This run uses the IHP SG13G2 PDK with a modified .lib file. The gates' delay, capacitance and power values were changed, so the results differ from those of the original IHP SG13G2. The other PDK files (.lef, .gds, wire RC) are unchanged.

**src/rtl/cas_div_pkg.sv**
```systemverilog
// cas_div_pkg: shared state encoding and latency helper for the sequential CAS divider.
package cas_div_pkg;

  typedef enum logic [2:0] {
    IDLE = 3'd0,
    RUN  = 3'd1,
    FIX  = 3'd2,
    SIGN = 3'd3,
    DONE = 3'd4
  } state_t;

  // Cycle offset from the accepting start edge to the done cycle (non-zero divisor).
  function automatic int unsigned cas_div_latency(input int unsigned width, input bit signed_en);
    return signed_en ? width + 32'd3 : width + 32'd2;
  endfunction

endpackage

```
**src/rtl/cas_row.sv**
```systemverilog
// cas_row: N controlled add/subtract cells in a ripple chain; s = a + m (sub=0) or a - m (sub=1).
module cas_row #(
  parameter int unsigned N = 9
) (
  input  logic [N-1:0] a,
  input  logic [N-1:0] m,
  input  logic         sub,
  output logic [N-1:0] s,
  output logic         c_out
);

  logic [N:0] c;

  assign c[0] = sub;

  // One CAS cell per bit: sub inverts the m operand and supplies the carry-in.
  for (genvar i = 0; i < N; i++) begin : g_cell
    logic b;
    assign b        = m[i] ^ sub;
    assign s[i]     = a[i] ^ b ^ c[i];
    assign c[i+1]   = (a[i] & b) | (c[i] & (a[i] ^ b));
  end

  assign c_out = c[N];

endmodule

```
**src/rtl/seq_cas_divider.sv**
```systemverilog
// seq_cas_divider: non-restoring divider iterating one shared CAS row per clock.
// Optional feature: define CAS_DIV_SIGNED_EN for two's-complement operands (adds the SIGN step).
module seq_cas_divider
  import cas_div_pkg::*;
#(
  parameter int unsigned WIDTH = 8
) (
  input  logic             clk,
  input  logic             rst,
  input  logic             start,
  input  logic [WIDTH-1:0] dividend,
  input  logic [WIDTH-1:0] divisor,
  output logic             busy,
  output logic             done,
  output logic [WIDTH-1:0] quotient,
  output logic [WIDTH-1:0] remainder,
  output logic             div_by_zero
);

  localparam int unsigned RW = WIDTH + 1;
  localparam int unsigned CW = $clog2(WIDTH);

  state_t           state_q, state_d;
  logic [RW-1:0]    r_q, r_d;
  logic [WIDTH-1:0] q_q, q_d;
  logic [RW-1:0]    d_q, d_d;
  logic [CW-1:0]    count_q, count_d;
  logic             dz_q, dz_d;
  logic             busy_q, busy_d;
  logic             done_q, done_d;
  logic [WIDTH-1:0] quotient_q, quotient_d;
  logic [WIDTH-1:0] remainder_q, remainder_d;
  logic             div_by_zero_q, div_by_zero_d;
`ifdef CAS_DIV_SIGNED_EN
  logic             neg_quo_q, neg_quo_d;
  logic             neg_rem_q, neg_rem_d;
`endif

  logic [RW-1:0]    row_a, row_s;
  logic             row_sub;
  logic             row_c_out_unused;
  logic [WIDTH-1:0] dvd_mag, dvs_mag;

  // Operand magnitudes presented to the datapath on an accepted start.
  always_comb begin
`ifdef CAS_DIV_SIGNED_EN
    dvd_mag = dividend[WIDTH-1] ? -dividend : dividend;
    dvs_mag = divisor[WIDTH-1]  ? -divisor  : divisor;
`else
    dvd_mag = dividend;
    dvs_mag = divisor;
`endif
  end

  // Row operands: RUN shifts {R,Q} and adds/subtracts by the sign of R; FIX restores with +D.
  always_comb begin
    row_a   = {r_q[WIDTH-1:0], q_q[WIDTH-1]};
    row_sub = ~r_q[WIDTH];
    if (state_q == FIX) begin
      row_a   = r_q;
      row_sub = 1'b0;
    end
  end

  cas_row #(.N(RW)) u_row (
    .a     (row_a),
    .m     (d_q),
    .sub   (row_sub),
    .s     (row_s),
    .c_out (row_c_out_unused)
  );

  // Next-state, datapath and registered-output next values.
  always_comb begin
    state_d       = state_q;
    r_d           = r_q;
    q_d           = q_q;
    d_d           = d_q;
    count_d       = count_q;
    dz_d          = dz_q;
`ifdef CAS_DIV_SIGNED_EN
    neg_quo_d     = neg_quo_q;
    neg_rem_d     = neg_rem_q;
`endif

    unique case (state_q)
      IDLE: begin
        if (start) begin
          count_d = '0;
          d_d     = {1'b0, dvs_mag};
          dz_d    = (divisor == '0);
`ifdef CAS_DIV_SIGNED_EN
          neg_quo_d = dividend[WIDTH-1] ^ divisor[WIDTH-1];
          neg_rem_d = dividend[WIDTH-1];
`endif
          if (divisor == '0) begin
            // Divide-by-zero result is staged through FIX (R is non-negative, so FIX leaves it).
            r_d     = {1'b0, dividend};
            q_d     = '1;
            state_d = FIX;
          end else begin
            r_d     = '0;
            q_d     = dvd_mag;
            state_d = RUN;
          end
        end
      end
      RUN: begin
        r_d     = row_s;
        q_d     = {q_q[WIDTH-2:0], ~row_s[WIDTH]};
        count_d = count_q + CW'(1);
        if (count_q == CW'(WIDTH - 1)) state_d = FIX;
      end
      FIX: begin
        if (r_q[WIDTH]) r_d = row_s;
`ifdef CAS_DIV_SIGNED_EN
        state_d = dz_q ? DONE : SIGN;
`else
        state_d = DONE;
`endif
      end
      SIGN: begin
`ifdef CAS_DIV_SIGNED_EN
        if (neg_quo_q) q_d = -q_q;
        if (neg_rem_q) r_d = {1'b0, -r_q[WIDTH-1:0]};
`endif
        state_d = DONE;
      end
      DONE: begin
        state_d = IDLE;
      end
      default: begin
        state_d = IDLE;
      end
    endcase

    busy_d        = (state_d == RUN) || (state_d == FIX) || (state_d == SIGN);
    done_d        = (state_d == DONE);
    quotient_d    = done_d ? q_d : quotient_q;
    remainder_d   = done_d ? r_d[WIDTH-1:0] : remainder_q;
    div_by_zero_d = done_d ? dz_d : div_by_zero_q;
  end

  // State and datapath registers with synchronous reset.
  always_ff @(posedge clk) begin
    if (rst) begin
      state_q       <= IDLE;
      r_q           <= '0;
      q_q           <= '0;
      d_q           <= '0;
      count_q       <= '0;
      dz_q          <= 1'b0;
      busy_q        <= 1'b0;
      done_q        <= 1'b0;
      quotient_q    <= '0;
      remainder_q   <= '0;
      div_by_zero_q <= 1'b0;
`ifdef CAS_DIV_SIGNED_EN
      neg_quo_q     <= 1'b0;
      neg_rem_q     <= 1'b0;
`endif
    end else begin
      state_q       <= state_d;
      r_q           <= r_d;
      q_q           <= q_d;
      d_q           <= d_d;
      count_q       <= count_d;
      dz_q          <= dz_d;
      busy_q        <= busy_d;
      done_q        <= done_d;
      quotient_q    <= quotient_d;
      remainder_q   <= remainder_d;
      div_by_zero_q <= div_by_zero_d;
`ifdef CAS_DIV_SIGNED_EN
      neg_quo_q     <= neg_quo_d;
      neg_rem_q     <= neg_rem_d;
`endif
    end
  end

  assign busy        = busy_q;
  assign done        = done_q;
  assign quotient    = quotient_q;
  assign remainder   = remainder_q;
  assign div_by_zero = div_by_zero_q;

endmodule

```
**config.mk**
```make
export PLATFORM = ihp-sg13g2
export DESIGN_NAME = seq_cas_divider
export DESIGN_NICKNAME = d
export VERILOG_FILES = /design/src/rtl/cas_div_pkg.sv /design/src/rtl/cas_row.sv /design/src/rtl/seq_cas_divider.sv
export SDC_FILE = /design/constraint.sdc
export NUM_CORES = 1
export LEC_CHECK = 0
export ABC_AREA = 1
export BUFFER_PORTS_ARGS = -buffer_cell sg13g2_buf_4
export CAP_MARGIN = 25
export CORE_MARGIN = 25
export CORE_UTILIZATION = 35
export DETAILED_ROUTE_END_ITERATION = 8
export LIB_FILES = /design/modified/sg13g2_stdcell_typ_1p20V_25C.lib
export PLACE_DENSITY_LB_ADDON = 0.25
export SYNTH_ARGS = -nofsm -noshare
export SYNTH_HDL_FRONTEND = slang
export SYNTH_SLANG_ARGS = --single-unit
export TNS_END_PERCENT = 50
```
**constraint.sdc**
```tcl
create_clock -name clk -period 1.25 [get_ports clk]
set_clock_uncertainty 0.05 [all_clocks]
set_input_delay 0.0625 -clock clk [delete_from_list [all_inputs] [get_ports clk]]
set_output_delay 0.0625 -clock clk [all_outputs]
set_load 0.01 [all_outputs]
```
**ihp-sg13g2_excerpts/config.mk**
```make
# Excerpt of ihp-sg13g2/config.mk
# A value set with ?= is a default, which the design's own settings replace.
export DONT_USE_CELLS += \
sg13g2_lgcp_1 \
sg13g2_sighold \
sg13g2_slgcp_1 \
sg13g2_dfrbp_2
export IO_PLACER_V ?= Metal2
export IO_PLACER_H ?= Metal3
export MIN_ROUTING_LAYER    ?= Metal2
export MAX_ROUTING_LAYER    ?= Metal5
```
**ihp-sg13g2_excerpts/tech.lef**
```lef
# Excerpt of ihp-sg13g2/lef/sg13g2_tech.lef
LAYER Metal1
  TYPE ROUTING ;
  DIRECTION HORIZONTAL ;
  PITCH 0.42 ;
  WIDTH 0.16 ;
END Metal1
LAYER Metal2
  TYPE ROUTING ;
  DIRECTION VERTICAL ;
  PITCH 0.48 ;
  WIDTH 0.20 ;
END Metal2
LAYER Metal3
  TYPE ROUTING ;
  DIRECTION HORIZONTAL ;
  PITCH 0.42 ;
  WIDTH 0.20 ;
END Metal3
LAYER Metal4
  TYPE ROUTING ;
  DIRECTION VERTICAL ;
  PITCH 0.48 ;
  WIDTH 0.20 ;
END Metal4
LAYER Metal5
  TYPE ROUTING ;
  DIRECTION HORIZONTAL ;
  PITCH 0.42 ;
  WIDTH 0.20 ;
END Metal5
# Excerpt of ihp-sg13g2/lef/sg13g2_stdcell.lef
SITE CoreSite
  CLASS CORE ;
  SIZE 0.48 BY 3.78 ;
END CoreSite
```
**ihp-sg13g2_excerpts/setRC.tcl**
```tcl
# Excerpt of ihp-sg13g2/setRC.tcl
# Resistance in kohm and capacitance in pF, per um of wire. Final timing uses extracted values instead.
set_layer_rc -layer Metal2 -resistance 2.53519E-03 -capacitance 1.69121E-04
set_layer_rc -layer Metal3 -resistance 1.54329E-03 -capacitance 1.82832E-04
set_layer_rc -layer Metal4 -resistance 6.31424E-04 -capacitance 1.66454E-04
set_layer_rc -layer Metal5 -resistance 6.84051E-04 -capacitance 8.57431E-05
set_wire_rc -signal -resistance 2.07259E-03 -capacitance 1.73072E-04
set_wire_rc -clock -resistance 2.48603E-03 -capacitance 1.44812E-04
```
**ihp-sg13g2_excerpts/modified/cells.lib**
```liberty
/* Modified .lib (not the original IHP SG13G2 values) */
/* An excerpt, not the whole library; the values are the modified ones that the flow read. It holds,
   for a selection of cell families, the type with the most total area after synthesis (run 1). It
   also covers part of the worst setup path after synthesis (run 1). Some of that path's arcs have
   their delay table, with only the index points near the path's slews and loads. Where several
   tables fit an arc's edges, the slowest sets its delay; tables that set no delay on this path are
   left out. The other tables are samples, cut to their first index points. Everything else is left
   out. */
/* /design/modified/sg13g2_stdcell_typ_1p20V_25C.lib (modified) */
library (sg13g2_stdcell_typ_1p20V_25C) {
  delay_model : table_lookup;
  capacitive_load_unit (1,pf);
  leakage_power_unit : "1pW";
  time_unit : "1ns";
  voltage_unit : "1V";
  nom_voltage : 1.2;
  power_lut_template (POWER_7x7ds1) {
    variable_1 : input_transition_time;
    variable_2 : total_output_net_capacitance;
  }
  lu_table_template (TIMING_DELAY_7x7ds1) {
    variable_1 : input_net_transition;
    variable_2 : total_output_net_capacitance;
  }
  power_lut_template (passive_POWER_7x1ds1) {
    variable_1 : input_transition_time;
  }
  cell (sg13g2_a21oi_1) {
    area : 9.072;
    cell_leakage_power : 114.477;
    pin (Y) {
      direction : "output";
      function : "!((A1*A2)+B1)";
      internal_power () {
        related_pin : "B1";
        rise_power (POWER_7x7ds1) {
          index_1 ("0.0186, 0.0966, 0.174");
          index_2 ("0.001, 0.0234");
          values ( \
            "0.00383632, 0.00460174", \
            "0.00373463, 0.00417602", \
            "0.00399807, 0.00404506" \
          );
        }
      }
    }
    pin (A1) {
      direction : "input";
      capacitance : 0.00271253;
    }
    pin (A2) {
      direction : "input";
      capacitance : 0.00274454;
    }
    pin (B1) {
      direction : "input";
      capacitance : 0.00259046;
    }
  }
  cell (sg13g2_a21oi_2) {
    area : 14.5152;
    pin (Y) {
      direction : "output";
      function : "!((A1*A2)+B1)";
      timing () {
        related_pin : "A2";
        timing_sense : negative_unate;
        timing_type : combinational;
        cell_fall (TIMING_DELAY_7x7ds1) {
          index_1 ("0.0186, 0.0966, 0.174");
          index_2 ("0.001, 0.0468");
          values ( \
            "0.0256568, 0.0868927", \
            "0.0432813, 0.110447", \
            "0.0545811, 0.130775" \
          );
        }
      }
    }
    pin (A1) {
      direction : "input";
      capacitance : 0.00523174;
    }
    pin (A2) {
      direction : "input";
      capacitance : 0.00547225;
    }
    pin (B1) {
      direction : "input";
      capacitance : 0.0050761;
    }
  }
  cell (sg13g2_and2_1) {
    area : 9.072;
    cell_leakage_power : 144.491;
    pin (X) {
      direction : "output";
      function : "(A*B)";
      timing () {
        related_pin : "A";
        timing_sense : positive_unate;
        timing_type : combinational;
        cell_rise (TIMING_DELAY_7x7ds1) {
          index_1 ("0.0186, 0.0966");
          index_2 ("0.001, 0.0234");
          values ( \
            "0.0371266, 0.0756459", \
            "0.0551528, 0.0942172" \
          );
        }
      }
    }
    pin (A) {
      direction : "input";
      capacitance : 0.00274596;
    }
    pin (B) {
      direction : "input";
      capacitance : 0.00273901;
    }
  }
  cell (sg13g2_buf_4) {
    area : 14.5152;
    pin (X) {
      direction : "output";
      function : "A";
      timing () {
        related_pin : "A";
        timing_sense : positive_unate;
        timing_type : combinational;
        cell_rise (TIMING_DELAY_7x7ds1) {
          index_1 ("0.0186, 0.0966, 0.174");
          index_2 ("0.001, 0.0936");
          values ( \
            "0.0595247, 0.123036", \
            "0.0945521, 0.159057", \
            "0.119338, 0.185921" \
          );
        }
      }
    }
    pin (A) {
      direction : "input";
      capacitance : 0.00381321;
    }
  }
  cell (sg13g2_buf_8) {
    area : 23.5872;
    cell_leakage_power : 1136.01;
    pin (X) {
      direction : "output";
      function : "A";
    }
    pin (A) {
      direction : "input";
      capacitance : 0.00882275;
    }
  }
  cell (sg13g2_dfrbpq_1) {
    area : 48.9888;
    cell_leakage_power : 663.671;
    pin (Q) {
      direction : "output";
      function : "IQ";
      timing () {
        related_pin : "CLK";
        timing_sense : non_unate;
        timing_type : rising_edge;
        cell_rise (TIMING_DELAY_7x7ds1) {
          index_1 ("0.0186, 0.0966, 0.174");
          index_2 ("0.001, 0.0234");
          values ( \
            "0.101603, 0.144011", \
            "0.126024, 0.168806", \
            "0.142709, 0.185413" \
          );
        }
      }
    }
    pin (CLK) {
      direction : "input";
      capacitance : 0.00282507;
      internal_power () {
        rise_power (passive_POWER_7x1ds1) {
          index_1 ("0.0186, 0.0966, 0.174");
          values ( \
            "0.0114887, 0.0110869, 0.0111144" \
          );
        }
      }
    }
    pin (D) {
      direction : "input";
      capacitance : 0.00144801;
    }
    pin (RESET_B) {
      direction : "input";
      capacitance : 0.00518839;
    }
    ff (IQ,IQN) {
      clear : "RESET_B'";
      clocked_on : "CLK";
      next_state : "D";
    }
  }
  cell (sg13g2_inv_1) {
    area : 5.4432;
    cell_leakage_power : 64.8933;
    pin (Y) {
      direction : "output";
      function : "!(A)";
      timing () {
        related_pin : "A";
        timing_sense : negative_unate;
        timing_type : combinational;
        cell_rise (TIMING_DELAY_7x7ds1) {
          index_1 ("0.0186, 0.0966, 0.174");
          index_2 ("0.001, 0.0234");
          values ( \
            "0.0115162, 0.0475423", \
            "0.0223067, 0.0713322", \
            "0.0276972, 0.0901768" \
          );
        }
      }
    }
    pin (A) {
      direction : "input";
      capacitance : 0.00375636;
    }
  }
  cell (sg13g2_nand2_1) {
    area : 7.2576;
    cell_leakage_power : 96.6823;
    pin (Y) {
      direction : "output";
      function : "!(A*B)";
    }
    pin (A) {
      direction : "input";
      capacitance : 0.00259734;
    }
    pin (B) {
      direction : "input";
      capacitance : 0.00268031;
    }
  }
  cell (sg13g2_nand2_2) {
    area : 10.8864;
    pin (Y) {
      direction : "output";
      function : "!(A*B)";
      timing () {
        related_pin : "B";
        timing_sense : negative_unate;
        timing_type : combinational;
        cell_fall (TIMING_DELAY_7x7ds1) {
          index_1 ("0.0186, 0.0966");
          index_2 ("0.001, 0.0468, 0.078");
          values ( \
            "0.0275026, 0.109212, 0.163735", \
            "0.0470315, 0.139525, 0.194636" \
          );
        }
      }
    }
    pin (A) {
      direction : "input";
      capacitance : 0.00503246;
    }
    pin (B) {
      direction : "input";
      capacitance : 0.00514182;
    }
  }
  cell (sg13g2_nor2_1) {
    area : 7.2576;
    cell_leakage_power : 176.627;
    pin (Y) {
      direction : "output";
      function : "!(A+B)";
    }
    pin (A) {
      direction : "input";
      capacitance : 0.00288865;
    }
    pin (B) {
      direction : "input";
      capacitance : 0.00277311;
    }
  }
  cell (sg13g2_nor2_2) {
    area : 10.8864;
    pin (Y) {
      direction : "output";
      function : "!(A+B)";
      timing () {
        related_pin : "B";
        timing_sense : negative_unate;
        timing_type : combinational;
        cell_fall (TIMING_DELAY_7x7ds1) {
          index_1 ("0.0186, 0.0966, 0.174");
          index_2 ("0.001, 0.0234");
          values ( \
            "0.0160033, 0.0385644", \
            "0.031293, 0.0705103", \
            "0.0393513, 0.0914198" \
          );
        }
      }
    }
    pin (A) {
      direction : "input";
      capacitance : 0.00551315;
    }
    pin (B) {
      direction : "input";
      capacitance : 0.0053241;
    }
  }
  cell (sg13g2_o21ai_1) {
    area : 9.072;
    cell_leakage_power : 158.3;
    pin (Y) {
      direction : "output";
      function : "!((A1+A2)*B1)";
      timing () {
        related_pin : "A2";
        timing_sense : negative_unate;
        timing_type : combinational;
        cell_rise (TIMING_DELAY_7x7ds1) {
          index_1 ("0.0186, 0.0966, 0.174");
          index_2 ("0.001, 0.0234, 0.039");
          values ( \
            "0.03626, 0.134146, 0.200716", \
            "0.0544964, 0.156235, 0.223024", \
            "0.067296, 0.177813, 0.244873" \
          );
        }
      }
      internal_power () {
        related_pin : "B1";
        rise_power (POWER_7x7ds1) {
          index_1 ("0.0186, 0.0966, 0.174");
          index_2 ("0.001, 0.0234, 0.039");
          values ( \
            "0.00176066, 0.00229458, 0.00228666", \
            "0.00160122, 0.0020492, 0.00208971", \
            "0.00175537, 0.00189881, 0.00204057" \
          );
        }
      }
    }
    pin (A1) {
      direction : "input";
      capacitance : 0.00343898;
    }
    pin (A2) {
      direction : "input";
      capacitance : 0.00340741;
    }
    pin (B1) {
      direction : "input";
      capacitance : 0.00327382;
    }
  }
  cell (sg13g2_or2_1) {
    area : 9.072;
    cell_leakage_power : 189.577;
    pin (X) {
      direction : "output";
      function : "(A+B)";
      timing () {
        related_pin : "A";
        timing_sense : positive_unate;
        timing_type : combinational;
        cell_rise (TIMING_DELAY_7x7ds1) {
          index_1 ("0.0186, 0.0966, 0.174");
          index_2 ("0.001, 0.0234, 0.039");
          values ( \
            "0.028747, 0.0623939, 0.0845447", \
            "0.0477005, 0.0816143, 0.103792", \
            "0.0599235, 0.0942806, 0.116438" \
          );
        }
      }
    }
    pin (A) {
      direction : "input";
      capacitance : 0.002765;
    }
    pin (B) {
      direction : "input";
      capacitance : 0.00257277;
    }
  }
  cell (sg13g2_tiehi) {
    area : 7.2576;
    cell_leakage_power : 91.7444;
    pin (L_HI) {
      direction : "output";
      function : "1";
    }
  }
  cell (sg13g2_xnor2_1) {
    area : 14.5152;
    cell_leakage_power : 196.715;
    pin (Y) {
      direction : "output";
      function : "!(A^B)";
    }
    pin (A) {
      direction : "input";
      capacitance : 0.00657749;
    }
    pin (B) {
      direction : "input";
      capacitance : 0.00595332;
    }
  }
  cell (sg13g2_xor2_1) {
    area : 14.5152;
    pin (X) {
      direction : "output";
      function : "(A^B)";
      timing () {
        related_pin : "B";
        timing_sense : positive_unate;
        timing_type : combinational;
        when : "!A";
        cell_rise (TIMING_DELAY_7x7ds1) {
          index_1 ("0.0186, 0.0966, 0.174");
          index_2 ("0.001, 0.0234");
          values ( \
            "0.059887, 0.162678", \
            "0.0849408, 0.189469", \
            "0.101974, 0.206563" \
          );
        }
      }
    }
    pin (A) {
      direction : "input";
      capacitance : 0.00672197;
    }
    pin (B) {
      direction : "input";
      capacitance : 0.00600866;
    }
  }
}
```
# results with the modified .lib
Use of the excerpt's cells after synthesis (run 1)
Instances and area: dfrbpq_1 (count 50, area 2449.4 um^2); a21oi_1 (count 56, area 508.0 um^2); o21ai_1 (count 55, area 499.0 um^2); inv_1 (count 49, area 266.7 um^2); nor2_1 (count 35, area 254.0 um^2); xnor2_1 (count 10, area 145.2 um^2); nand2_1 (count 13, area 94.3 um^2); a21oi_2 (count 6, area 87.1 um^2); xor2_1 (count 5, area 72.6 um^2); buf_8 (count 3, area 70.8 um^2); nand2_2 (count 4, area 43.5 um^2); and2_1 (count 4, area 36.3 um^2); nor2_2 (count 3, area 32.7 um^2); buf_4 (count 2, area 29.0 um^2); or2_1 (count 1, area 9.1 um^2); tiehi (count 1, area 7.3 um^2); other types (10) (count 44, area 480.7 um^2); total (count 341, area 5085.7 um^2).

Worst setup path after synthesis (run 1), arc by arc
Ideal clock, no wire load.

Kind: register to register. Clock arrival at the launching flip-flop: 0.0000 ns.

Arc by arc: dfrbpq_1 (arc CLK to Q, transitions rise to rise, input slew 0.0000 ns, fanout 4, load 0.0222 pF, cell delay 0.1357 ns, arrival at the output 0.1357 ns); nor2_2 (arc B to Y, transitions rise to fall, input slew 0.0639 ns, fanout 6, load 0.0221 pF, cell delay 0.0553 ns, arrival at the output 0.1910 ns); a21oi_2 (arc A1 to Y, transitions fall to rise, input slew 0.0420 ns, fanout 2, load 0.0100 pF, cell delay 0.0486 ns, arrival at the output 0.2396 ns); buf_4 (arc A to X, transitions rise to rise, input slew 0.0457 ns, fanout 10, load 0.0474 pF, cell delay 0.1036 ns, arrival at the output 0.3432 ns); xor2_1 (arc B to X, transitions rise to rise, input slew 0.0536 ns, fanout 2, load 0.0098 pF, cell delay 0.1118 ns, arrival at the output 0.4551 ns); xnor2_1 (arc B to Y, transitions rise to rise, input slew 0.0873 ns, fanout 3, load 0.0160 pF, cell delay 0.1326 ns, arrival at the output 0.5876 ns); a21oi_2 (arc A2 to Y, transitions rise to fall, input slew 0.1320 ns, fanout 3, load 0.0092 pF, cell delay 0.0612 ns, arrival at the output 0.6488 ns); o21ai_1 (arc A2 to Y, transitions fall to rise, input slew 0.0366 ns, fanout 1, load 0.0052 pF, cell delay 0.0589 ns, arrival at the output 0.7077 ns); a21oi_2 (arc A1 to Y, transitions rise to fall, input slew 0.0556 ns, fanout 3, load 0.0092 pF, cell delay 0.0427 ns, arrival at the output 0.7504 ns); o21ai_1 (arc A2 to Y, transitions fall to rise, input slew 0.0366 ns, fanout 3, load 0.0089 pF, cell delay 0.0754 ns, arrival at the output 0.8258 ns); a21oi_1 (arc A1 to Y, transitions rise to fall, input slew 0.0774 ns, fanout 1, load 0.0050 pF, cell delay 0.0503 ns, arrival at the output 0.8761 ns); nand2_2 (arc A to Y, transitions fall to rise, input slew 0.0371 ns, fanout 2, load 0.0082 pF, cell delay 0.0296 ns, arrival at the output 0.9057 ns); nand2_2 (arc B to Y, transitions rise to fall, input slew 0.0307 ns, fanout 1, load 0.0053 pF, cell delay 0.0383 ns, arrival at the output 0.9440 ns); a21oi_2 (arc A1 to Y, transitions fall to rise, input slew 0.0242 ns, fanout 2, load 0.0080 pF, cell delay 0.0412 ns, arrival at the output 0.9852 ns); a21oi_2 (arc A1 to Y, transitions rise to fall, input slew 0.0384 ns, fanout 1, load 0.0015 pF, cell delay 0.0278 ns, arrival at the output 1.0130 ns).

Arrival: 1.0130 ns. Required time: 1.1230 ns. Setup slack: 0.1099 ns.

# results with the modified .lib
==> results of run 1 <==
==> Yosys cell counts <==
cell / n
or2_1: 1
nor3_1: 3
inv_1: 49
buf_8: 3
nand3_1: 3
xor2_1: 5
and3_1: 1
a221oi_1: 16
nand2_2: 4
nor2_1: 35
a21oi_1: 56
a21oi_2: 6
buf_1: 8
tiehi: 1
nor2_2: 3
inv_2: 1
nor4_1: 1
o21ai_1: 55
nand2b_1: 8
nand4_1: 1
xnor2_1: 10
and2_1: 4
a22oi_1: 2
buf_4: 2
dfrbpq_1: 50
nand2_1: 13
==> cell families (layout without fill, tap and decap cells) <==
kind of cell	after synthesis	count (layout)	share of synthesized area, %
buffers and inverters	63	154	8.49
other	1	50	0.143
DFF	50	50	48.2
xor gates and xnor gates	15	15	4.28
AOI/OAI and AO/OA	135	135	26.5
and+or+nand+nor	77	77	12.4
==> cell type report <==
type / instances / area share (%)
timing repair buffer: 89 / 15.8
tie: 50 / 5.55
sequential: 50 / 37.5
inverter: 50 / 4.19
multi-input combinational: 227 / 34.2
clock buffer: 15 / 2.83
==> power by group through the flow <==
| stage | logic (mW) | clock network, mW | registers, mW |
|---|---|---|---|
| after global placement | 0.774 | 0 | 2.44 |
| after CTS | 0.828 | 1.03 | 2.41 |
| final | 0.928 | 1.00 | 2.42 |
| after global routing | 1.02 | 1.10 | 2.42 |
| after floorplan | 0.606 | 0 | 2.43 |
| after detailed placement | 0.784 | 0 | 2.44 |
==> stage by stage <==
step	TNS, ns	power (mW)	instance area (µm²)	util, %
floorplan	0	3.04	5440	-
CTS	0	4.27	6390	45.4
detailed placement	0	3.23	6030	42.9
finish	0	4.35	6540	46.5
global route	-0.490	4.54	6540	46.5
global placement	0	3.22	6030	42.9
==> critical path: cells and delay by family (launching register included) <==
| family | cells | cell delay (ns) |
|---|---|---|
| AO/OA/AOI/OAI | 9 | 0.58 |
| AND/OR/NAND/NOR | 5 | 0.23 |
| flip-flops | 1 | 0.13 |
| buffers and inverters | 1 | 0.09 |
| XOR/XNOR | 1 | 0.08 |
==> path summary, 6_finish.rpt <==
path	from	endpoint	slack [ns]
hold reg to reg	count_q[0]	count_q[0]	0.15
hold / removal	dividend[4]	r_q[4]	0.006
setup reg to reg	state_q[2]	quotient[0]	0.008
setup / recovery	state_q[2]	quotient[0]	0.008
==> state kept, by name, indices dropped and copies added (netlist names) <==
register,cells
busy,1
count_q,3
d_q,8
div_by_zero,1
dz_q,1
q_q,8
quotient,8
r_q,9
remainder,8
state_q,3
==> repair_timing <==
action,CTS,global route
pin swaps,1,13
gates resized for setup,0,12
setup buffers,2,11
endpoints found under the hold margin,15,1
setup endpoints to repair,1,19
hold buffers,10,1
gates cloned,0,0
==> routing by layer <==
layer / vias up / track usage (%) / share of wire [%]
Metal4: 2 / 0 / 1.2
Metal3: 39 / 7.42 / 42
Metal5: - / 0 / 0.14
Metal2: 1100 / 12.8 / 57
Metal1: 1422 / - / -
==> reports/results.txt, run 1 <==
Hold Slack: 0.00615 ns
Post-DP HPWL: 8040 µm
Part of the cycle the worst path needs: 99.4%
Routed WL: 10,100 µm
Synth area leader: dfrbpq_1
Total CTS buffers: 9
FILL cells: 885
Maximum vdd drop: 5.40 mV
Total grt overflow: 0
Vias in the first global route: 2,604
Max-fanout violation count: 0
Endpoints failing setup: 0
Min-Delay Path Class: in2reg
Slowest CP cell: dfrbpq_2
Syn avg cell area: 14.9 µm²
Pwr Density: 665 nW/µm²
Max Cap Viol: 0
Fmax achieved: 805 MHz
Routed wire per std cell: 21.1 µm
Switching power total: 0.860 mW
Metal4 wire length: 121 µm
Area delta synth->final: 28.6%
Initial antenna violation count: 0
Ant. Diodes: 0
Top cell type's share of synthesized area: 48.2%
Metal2 WL: 5790 µm
Min Tclk post-route: 1.24 ns
Worst-path cell chain: nor2_2 -> a21oi_2 -> buf_2 -> xnor2_1 -> nand2_2 -> nand2_2 -> o21ai_1 -> a21oi_2 -> o21ai_1 -> a21oi_2 -> o21ai_1 -> a21oi_2 -> nand2_2 -> nand2_2 -> a21oi_2 -> a21oi_2
Fin nets: 496
CP arrival: 1.31 ns
Root Buffer: buf_4
Netlist cell types: 26
Die ar.: 29,100 µm²
Multi-input logic area: 2230 µm²
Die Width: 171 µm
Final slew viol count: 0
Global-route wire length before repair: 16,100 µm
Sw frac: 19.8%
Peak per-stage delay on the critical path: 0.13 ns
GRT Util Overall: 4.90%
Crit. End Element: flip-flop
Power share of the clock group: 23.1%
CTS tree: done
Post-place setup slack: 0.00588 ns
Synthesis Warnings: 1
H-tree depth: 3
Req. time, crit path: 1.32 ns
Worst-path clk slew: 0.04 ns
Sequential share of the synthesized area: 48.2%
Mapped Cells: 341
IO buf count: 37
CP Launch Type: flip-flop
Worst skew pair latency: 0.19 ns
Setup ws final: 0.00783 ns
Cell mode on critical path: a21oi_2
Most frequent cells in the layout: 55 x o21ai_1, 53 x a21oi_1, 50 x tiehi, 49 x inv_1, 49 x dfrbpq_1
Commonest non-fill, non-tap cell in the layout: o21ai_1
I/O pin cnt: 38
Clock Tree Buf Depth: 2
Seq. cell area: 2450 µm²
Seq cells post-synth: 50
Mapped cell area: 5090 µm²
Routed Metal3 length: 4220 µm
Final hold violations: 0
Dpl cells: 442
Antenna-violating nets left: 0
Post-Layout Cell Count: 481
Largest net degree at the start of global routing: 9
Top post-synthesis cells by area: dfrbpq_1 48%, a21oi_1 10%, o21ai_1 9.8%
TritonCTS Sinks: 50
Crit Path Category: reg2reg
Slew @ Worst Pin: 0.289 ns
RSZ-0062 raised after global routing: true
Die outline height: 171 µm
Worst r2r path cells: 16
DRC Markers: 0
Combinational Power Share: 21.4%
Worst-path fanout max: 7
Placer congestion estimate: 0.479
Drt first-iter violations: 103
Layout cell share with drive strength beyond 1: 16.0%
Initial Util: 36.2%
Vias: 2,563
Internal power: 3.49 mW
Vias per inst: 5.33
Outcome: finished, final reports clean
Hold depth: 3
Core region area: 14,100 µm²
Num rows: 31
Slew headroom: 88.5%
Sequential power share: 55.6%
Leak: 766 nW
TAP cells: 0
Number of detailed-route iterations in the first pass: 4
(Power assumes the default switching activity.)
==> inputs of run 2 (changes only) <==
- SETUP_SLACK_MARGIN: not set -> 0.05
# results with the modified .lib
==> reports/results.txt, run 2 (same netlist as run 1, synthesis figures left out) <==
Outcome: finished, final reports clean
Ant. Diodes: 0 (unchanged)
Combinational Power Share: 21.8% (+0.4 points)
Largest net degree at the start of global routing: 9 (unchanged)
Num rows: 31 (unchanged)
Switching power total: 0.867 mW (+0.81%)
Maximum vdd drop: 3.97 mV (-26%)
Worst-path fanout max: 7 (unchanged)
Vias: 2,546 (-0.66%)
Sw frac: 19.8% (+0.031 points)
Worst-path clk slew: 0.04 ns (about the same)
Area delta synth->final: 29.0%
Setup TNS: 0 ns (unchanged)
Post-Layout Cell Count: 481 (unchanged)
CP Launch Type: flip-flop
Part of the cycle the worst path needs: 97.3% (-2.1 points)
HP Start: dividend[4]
CP arrival: 1.28 ns (-0.03 ns)
Initial Util: 36.2% (unchanged)
Clock Tree Buf Depth: 2 (unchanged)
Min-Delay Path Class: in2reg
Leak: 765 nW (about the same)
Post-place setup slack: 0.00588 ns (unchanged)
Initial antenna violation count: 0 (unchanged)
Dpl cells: 442 (unchanged)
Vias per inst: 5.29 (-0.66%)
Slew @ Worst Pin: 0.285 ns (-0.00368 ns)
Internal power: 3.51 mW (+0.61%)
Final hold violations: 0 (unchanged)
Crit Path Category: reg2reg
Final Core Density: 46.6% (+0.14 points)
Placer congestion estimate: 0.479 (unchanged)
GRT Util Overall: 4.93% (+0.031 points)
Root Buffer: buf_4
Endpoints failing setup: 0 (unchanged)
Critical path origin: state_q[0]
Min Tclk post-route: 1.22 ns (-0.0263 ns)
Power share of the clock group: 23.0% (about the same)
Final slew viol count: 0 (unchanged)
Core region area: 14,100 µm² (unchanged)
Setup ws final: 0.0341 ns (+0.0263 ns)
Crit. End Element: flip-flop
RSZ-0062 raised after global routing: true
CTS tree: done
Max-fanout violation count: 0 (unchanged)
Req. time, crit path: 1.32 ns (about the same)
Layout cell share with drive strength beyond 1: 17.5% (+1.5 points)
I/O pin cnt: 38 (unchanged)
DRC Markers: 0 (unchanged)
H-tree depth: 3 (unchanged)
Post-DP HPWL: 8040 µm (unchanged)
Routed wire per std cell: 21.1 µm (+0.13%)
Number of detailed-route iterations in the first pass: 4 (unchanged)
Register-to-register setup slack: 0.03 ns (+0.03 ns)
Fin area: 6560 µm² (+0.31%)
Total CTS buffers: 9 (unchanged)
Vias in the first global route: 2,622 (+0.69%)
Slew headroom: 88.6% (+0.15 points)
Max Cap Viol: 0 (unchanged)
Global-route wire length before repair: 16,300 µm (+0.71%)
Largest register FFs: 9 (unchanged)
Fmax achieved: 822 MHz (+2.2%)
Total grt overflow: 0 (unchanged)
Die Width: 171 µm (unchanged)
Most flop-heavy register: r_q
R2R Path Start: state_q[0]
Pwr Density: 667 nW/µm² (+0.35%)
Sequential power share: 55.2% (-0.4 points)
Die outline height: 171 µm (unchanged)
Drt first-iter violations: 102 (-0.97%)
Worst skew pair latency: 0.19 ns (about the same)
Die ar.: 29,100 µm² (unchanged)
Commonest non-fill, non-tap cell in the layout: o21ai_1
TAP cells: 0 (unchanged)
Routed WL: 10,200 µm (+0.13%)
Antenna-violating nets left: 0 (unchanged)
IO buf count: 37 (unchanged)
Placed instance area: 6030 µm² (unchanged)
Fin nets: 496 (unchanged)
Most frequent cells in the layout: 55 x o21ai_1, 51 x a21oi_1, 50 x tiehi, 49 x inv_1, 47 x dfrbpq_1
TritonCTS Sinks: 50 (unchanged)
[run 2: power groups by stage]
stage	Clock (mW)	Sequential [mW]	Combinational, mW
detailed placement	0	2.44	0.784
CTS	1.03	2.42	0.867
global placement	0	2.44	0.774
global route	1.10	2.42	1.05
floorplan	0	2.43	0.606
finish	1.00	2.42	0.954
[run 2: area by class of cell]
cell class | count | area, µm²
multi-input cells | 227 | 2240
repair buffers | 89 | 1040
fillers | 885 | 7500
flip-flops and latches | 50 | 2450
inverters | 50 | 274
clock buffers | 15 | 185
tie cells | 50 | 363
[run 2: metal layers]
layer | vias to the layer above | part of all wire [%] | wire length [µm] | global-route usage (%)
Metal3 | 39 | 42 | 4230 | 7.47
Metal4 | 0 | 1.7 | 173 | 0
Metal5 | - | 0 | 0 | 0
Metal2 | 1087 | 57 | 5750 | 12.8
Metal1 | 1420 | - | - | -
[run 2: timing repair]
action,4_1_cts,5_1_grt
hold buffers,10,1
setup buffers,7,7
hold endpoints to repair,15,1
gates resized for setup,5,13
setup endpoints to repair,4,25
pin swaps,5,13
[run 2: worst max-delay path: stages (launching register included)]
cell,delay [ns]
dfrbpq_2,0.12
nor2_2,0.07
a21oi_2,0.10
buf_2,0.09
xnor2_1,0.08
nand2_2,0.04
nand2_2,0.04
o21ai_1,0.08
a21oi_2,0.05
o21ai_1,0.07
a21oi_2,0.04
o21ai_1,0.11
a21oi_2,0.05
nand2_2,0.03
nand2_2,0.04
a21oi_2,0.05
a21oi_2,0.03
[run 2: through the flow]
| step | total power [mW] | hold slack [ns] |
|---|---|---|
| 2_1_floorplan | 3.04 | 0.0702 |
| 3_5_place_dp | 3.23 | 0.127 |
| 6_report | 4.38 | 0.00841 |
| 3_3_place_gp | 3.22 | 0.126 |
| 5_1_grt | 4.57 | 0.00568 |
| 4_1_cts | 4.31 | 0.00133 |
[run 2: path summary, 6_finish.rpt]
check                                   end  depth (start not counted)
worst max-delay path            quotient[0]                         16
worst min-delay path                 r_q[4]                          3
worst max register to register  quotient[0]                         16
worst min register to register   count_q[0]                          1
==> inputs of run 3 (changes only) <==
- CTS_CLUSTER_DIAMETER: not set -> 50
- CTS_CLUSTER_SIZE: not set -> 5
- HOLD_SLACK_MARGIN: not set -> 0.1
# results with the modified .lib
==> reports/results.txt, run 3 (same netlist as run 1, synthesis figures left out) <==
Antenna-violating nets left: 0 (unchanged)
Final hold violations: 0 (unchanged)
Combinational Power Share: 22.3% (+0.5 points)
Metal2 WL: 5850 µm (+1.8%)
Initial antenna violation count: 0 (unchanged)
Switching power total: 0.869 mW (+0.21%)
Post-DP HPWL: 8040 µm (unchanged)
Vias per inst: 5.30 (+0.19%)
CP arrival: 1.28 ns (about the same)
Min Tclk post-route: 1.22 ns (+0.00237 ns)
CP Launch Type: flip-flop
Die ar.: 29,100 µm² (unchanged)
Final total power: 4.40 mW (+0.52%)
Vias: 2,588 (+1.6%)
Sw frac: 19.8% (-0.062 points)
Drt first-iter violations: 106 (+3.9%)
Largest register FFs: 9 (unchanged)
Power share of the clock group: 22.8% (-0.2 points)
Hold depth: 6 (+3)
TritonCTS Sinks: 50 (unchanged)
Endpoints failing setup: 0 (unchanged)
FILL cells: 874 (-1.2%)
Multi-input logic area: 2240 µm² (unchanged)
Core region area: 14,100 µm² (unchanged)
Total grt overflow: 0 (unchanged)
IO buf count: 37 (unchanged)
Hold path endpoint: state_q[1]
GRT Max-Usage Layer: Metal2
Most frequent cells in the layout: 55 x o21ai_1, 51 x a21oi_1, 50 x tiehi, 49 x inv_1, 47 x dfrbpq_1
Pwr Density: 659 nW/µm² (-1.2%)
RSZ-0062 raised after global routing: true
Total CTS buffers: 9 (unchanged)
Commonest non-fill, non-tap cell in the layout: o21ai_1
Final slew viol count: 0 (unchanged)
Number of detailed-route iterations in the first pass: 4 (unchanged)
Ant. Diodes: 0 (unchanged)
Slew @ Worst Pin: 0.292 ns (+0.00710 ns)
Layout cell share with drive strength beyond 1: 17.2% (-0.25 points)
Vias in the first global route: 2,668 (+1.8%)
Clock Tree Buf Depth: 2 (unchanged)
TAP cells: 0 (unchanged)
Placer congestion estimate: 0.479 (unchanged)
Setup ws final: 0.0318 ns (-0.00237 ns)
Worst-path fanout max: 7 (unchanged)
Metal4 wire length: 206 µm (+19%)
Fin nets: 503 (+1.4%)
Routed wire per std cell: 21.2 µm (+0.34%)
Register-to-register setup slack: 0.03 ns (about the same)
R2R Path Start: state_q[0]
Outcome: finished, final reports clean
Max Cap Viol: 0 (unchanged)
Metal2 global-route usage: 13.1% (+0.30 points)
Worst skew pair latency: 0.19 ns (about the same)
DRC Markers: 0 (unchanged)
Area delta synth->final: 31.2%
CTS tree: done
Crit. End Element: flip-flop
GRT Util Overall: 5.01% (+0.082 points)
Worst-path clk slew: 0.04 ns (about the same)
Worst r2r path cells: 16 (unchanged)
RR Endpoint: quotient[0]
Slew headroom: 88.3% (-0.28 points)
Crit Path Category: reg2reg
Max-fanout violation count: 0 (unchanged)
Routed WL: 10,300 µm (+1.8%)
Metal4 Usage GRT: 0% (unchanged)
Min-Delay Path Class: in2reg
Initial Util: 36.2% (unchanged)
Part of the cycle the worst path needs: 97.5% (+0.19 points)
Internal power: 3.53 mW (+0.60%)
Die outline height: 171 µm (unchanged)
Post-place setup slack: 0.00588 ns (unchanged)
Largest net degree at the start of global routing: 9 (unchanged)
Num rows: 31 (unchanged)
Global-route wire length before repair: 16,500 µm (+1.4%)
I/O pin cnt: 38 (unchanged)
Seq. cell area: 2450 µm² (unchanged)
Die Width: 171 µm (unchanged)
Fmax achieved: 821 MHz (-0.19%)
Root Buffer: buf_4
Req. time, crit path: 1.32 ns (about the same)
Sequential power share: 55.0% (-0.2 points)
HP Start: divisor[4]
Leak: 759 nW (-0.79%)
Maximum vdd drop: 5.00 mV (+26%)
H-tree depth: 3 (unchanged)
Routed Metal3 length: 4270 µm (+0.78%)
Most flop-heavy register: r_q
Metal3 Resource Use GR: 7.53% (+0.060 points)
==> run 3: how the worst max path moves through the flow <==
stage | start | end | slack (ns) | depth (start not counted)
finish | state_q[0] | quotient[0] | 0.03 | 16
global route | state_q[0] | remainder[6] | -0.05 | 15
CTS | state_q[2] | q_q[0] | 0.05 | 17
detailed placement | state_q[2] | quotient[0] | 0.006 | 14
global placement | state_q[2] | quotient[0] | 0.06 | 14
floorplan | state_q[2] | quotient[0] | 0.11 | 14
==> run 3: critical path, cell delays in order (launching register included) <==
cell      delay, ns
dfrbpq_2       0.12
nor2_2         0.07
a21oi_2        0.10
buf_2          0.09
xnor2_1        0.08
nand2_2        0.04
nand2_2        0.04
o21ai_1        0.08
a21oi_2        0.05
o21ai_1        0.07
a21oi_2        0.04
o21ai_1        0.11
a21oi_2        0.05
nand2_2        0.03
nand2_2        0.04
a21oi_2        0.05
a21oi_2        0.03
==> run 3: per-layer routing <==
layer   vias to the layer above  part of all wire [%]
Metal3                       46                    41
Metal5                        -                  0.14
Metal2                     1106                    57
Metal1                     1434                     -
Metal4                        2                   2.0
==> run 3: power groups by stage <==
| stage | clock, mW | sequential [mW] | combinational [mW] |
|---|---|---|---|
| after detailed placement | 0 | 2.44 | 0.784 |
| after global routing | 1.10 | 2.42 | 1.07 |
| after floorplan | 0 | 2.43 | 0.606 |
| after global placement | 0 | 2.44 | 0.774 |
| after CTS | 1.03 | 2.42 | 0.893 |
| final | 1.00 | 2.42 | 0.980 |
==> run 3: stage by stage <==
stage | area (µm²) | utilization (%) | instances | setup TNS, ns | hold WS, ns
3_5_place_dp | 6030 | 42.9 | 442 | 0 | 0.127
4_1_cts | 6580 | 46.8 | 482 | 0 | 0.129
6_report | 6670 | 47.5 | 488 | 0 | 0.124
2_1_floorplan | 5440 | - | 390 | 0 | 0.0702
5_1_grt | 6670 | 47.5 | 488 | -0.263 | 0.118
3_3_place_gp | 6030 | 42.9 | 442 | 0 | 0.126
==> run 3: timing repair <==
action,4_1_cts,5_1_grt
setup buffers,7,7
endpoints found under the setup margin,4,25
hold buffers,18,0
pin swaps,5,13
resized for setup,5,13
hold endpoints to repair,46,0
==> run 3: cell type report <==
cell class	count	share of cell area, %
clock buffer	15	2.77
timing repair buffer	96	17.3
multi-input combinational	227	33.6
inverter	50	4.11
tie	50	5.44
sequential	50	36.8
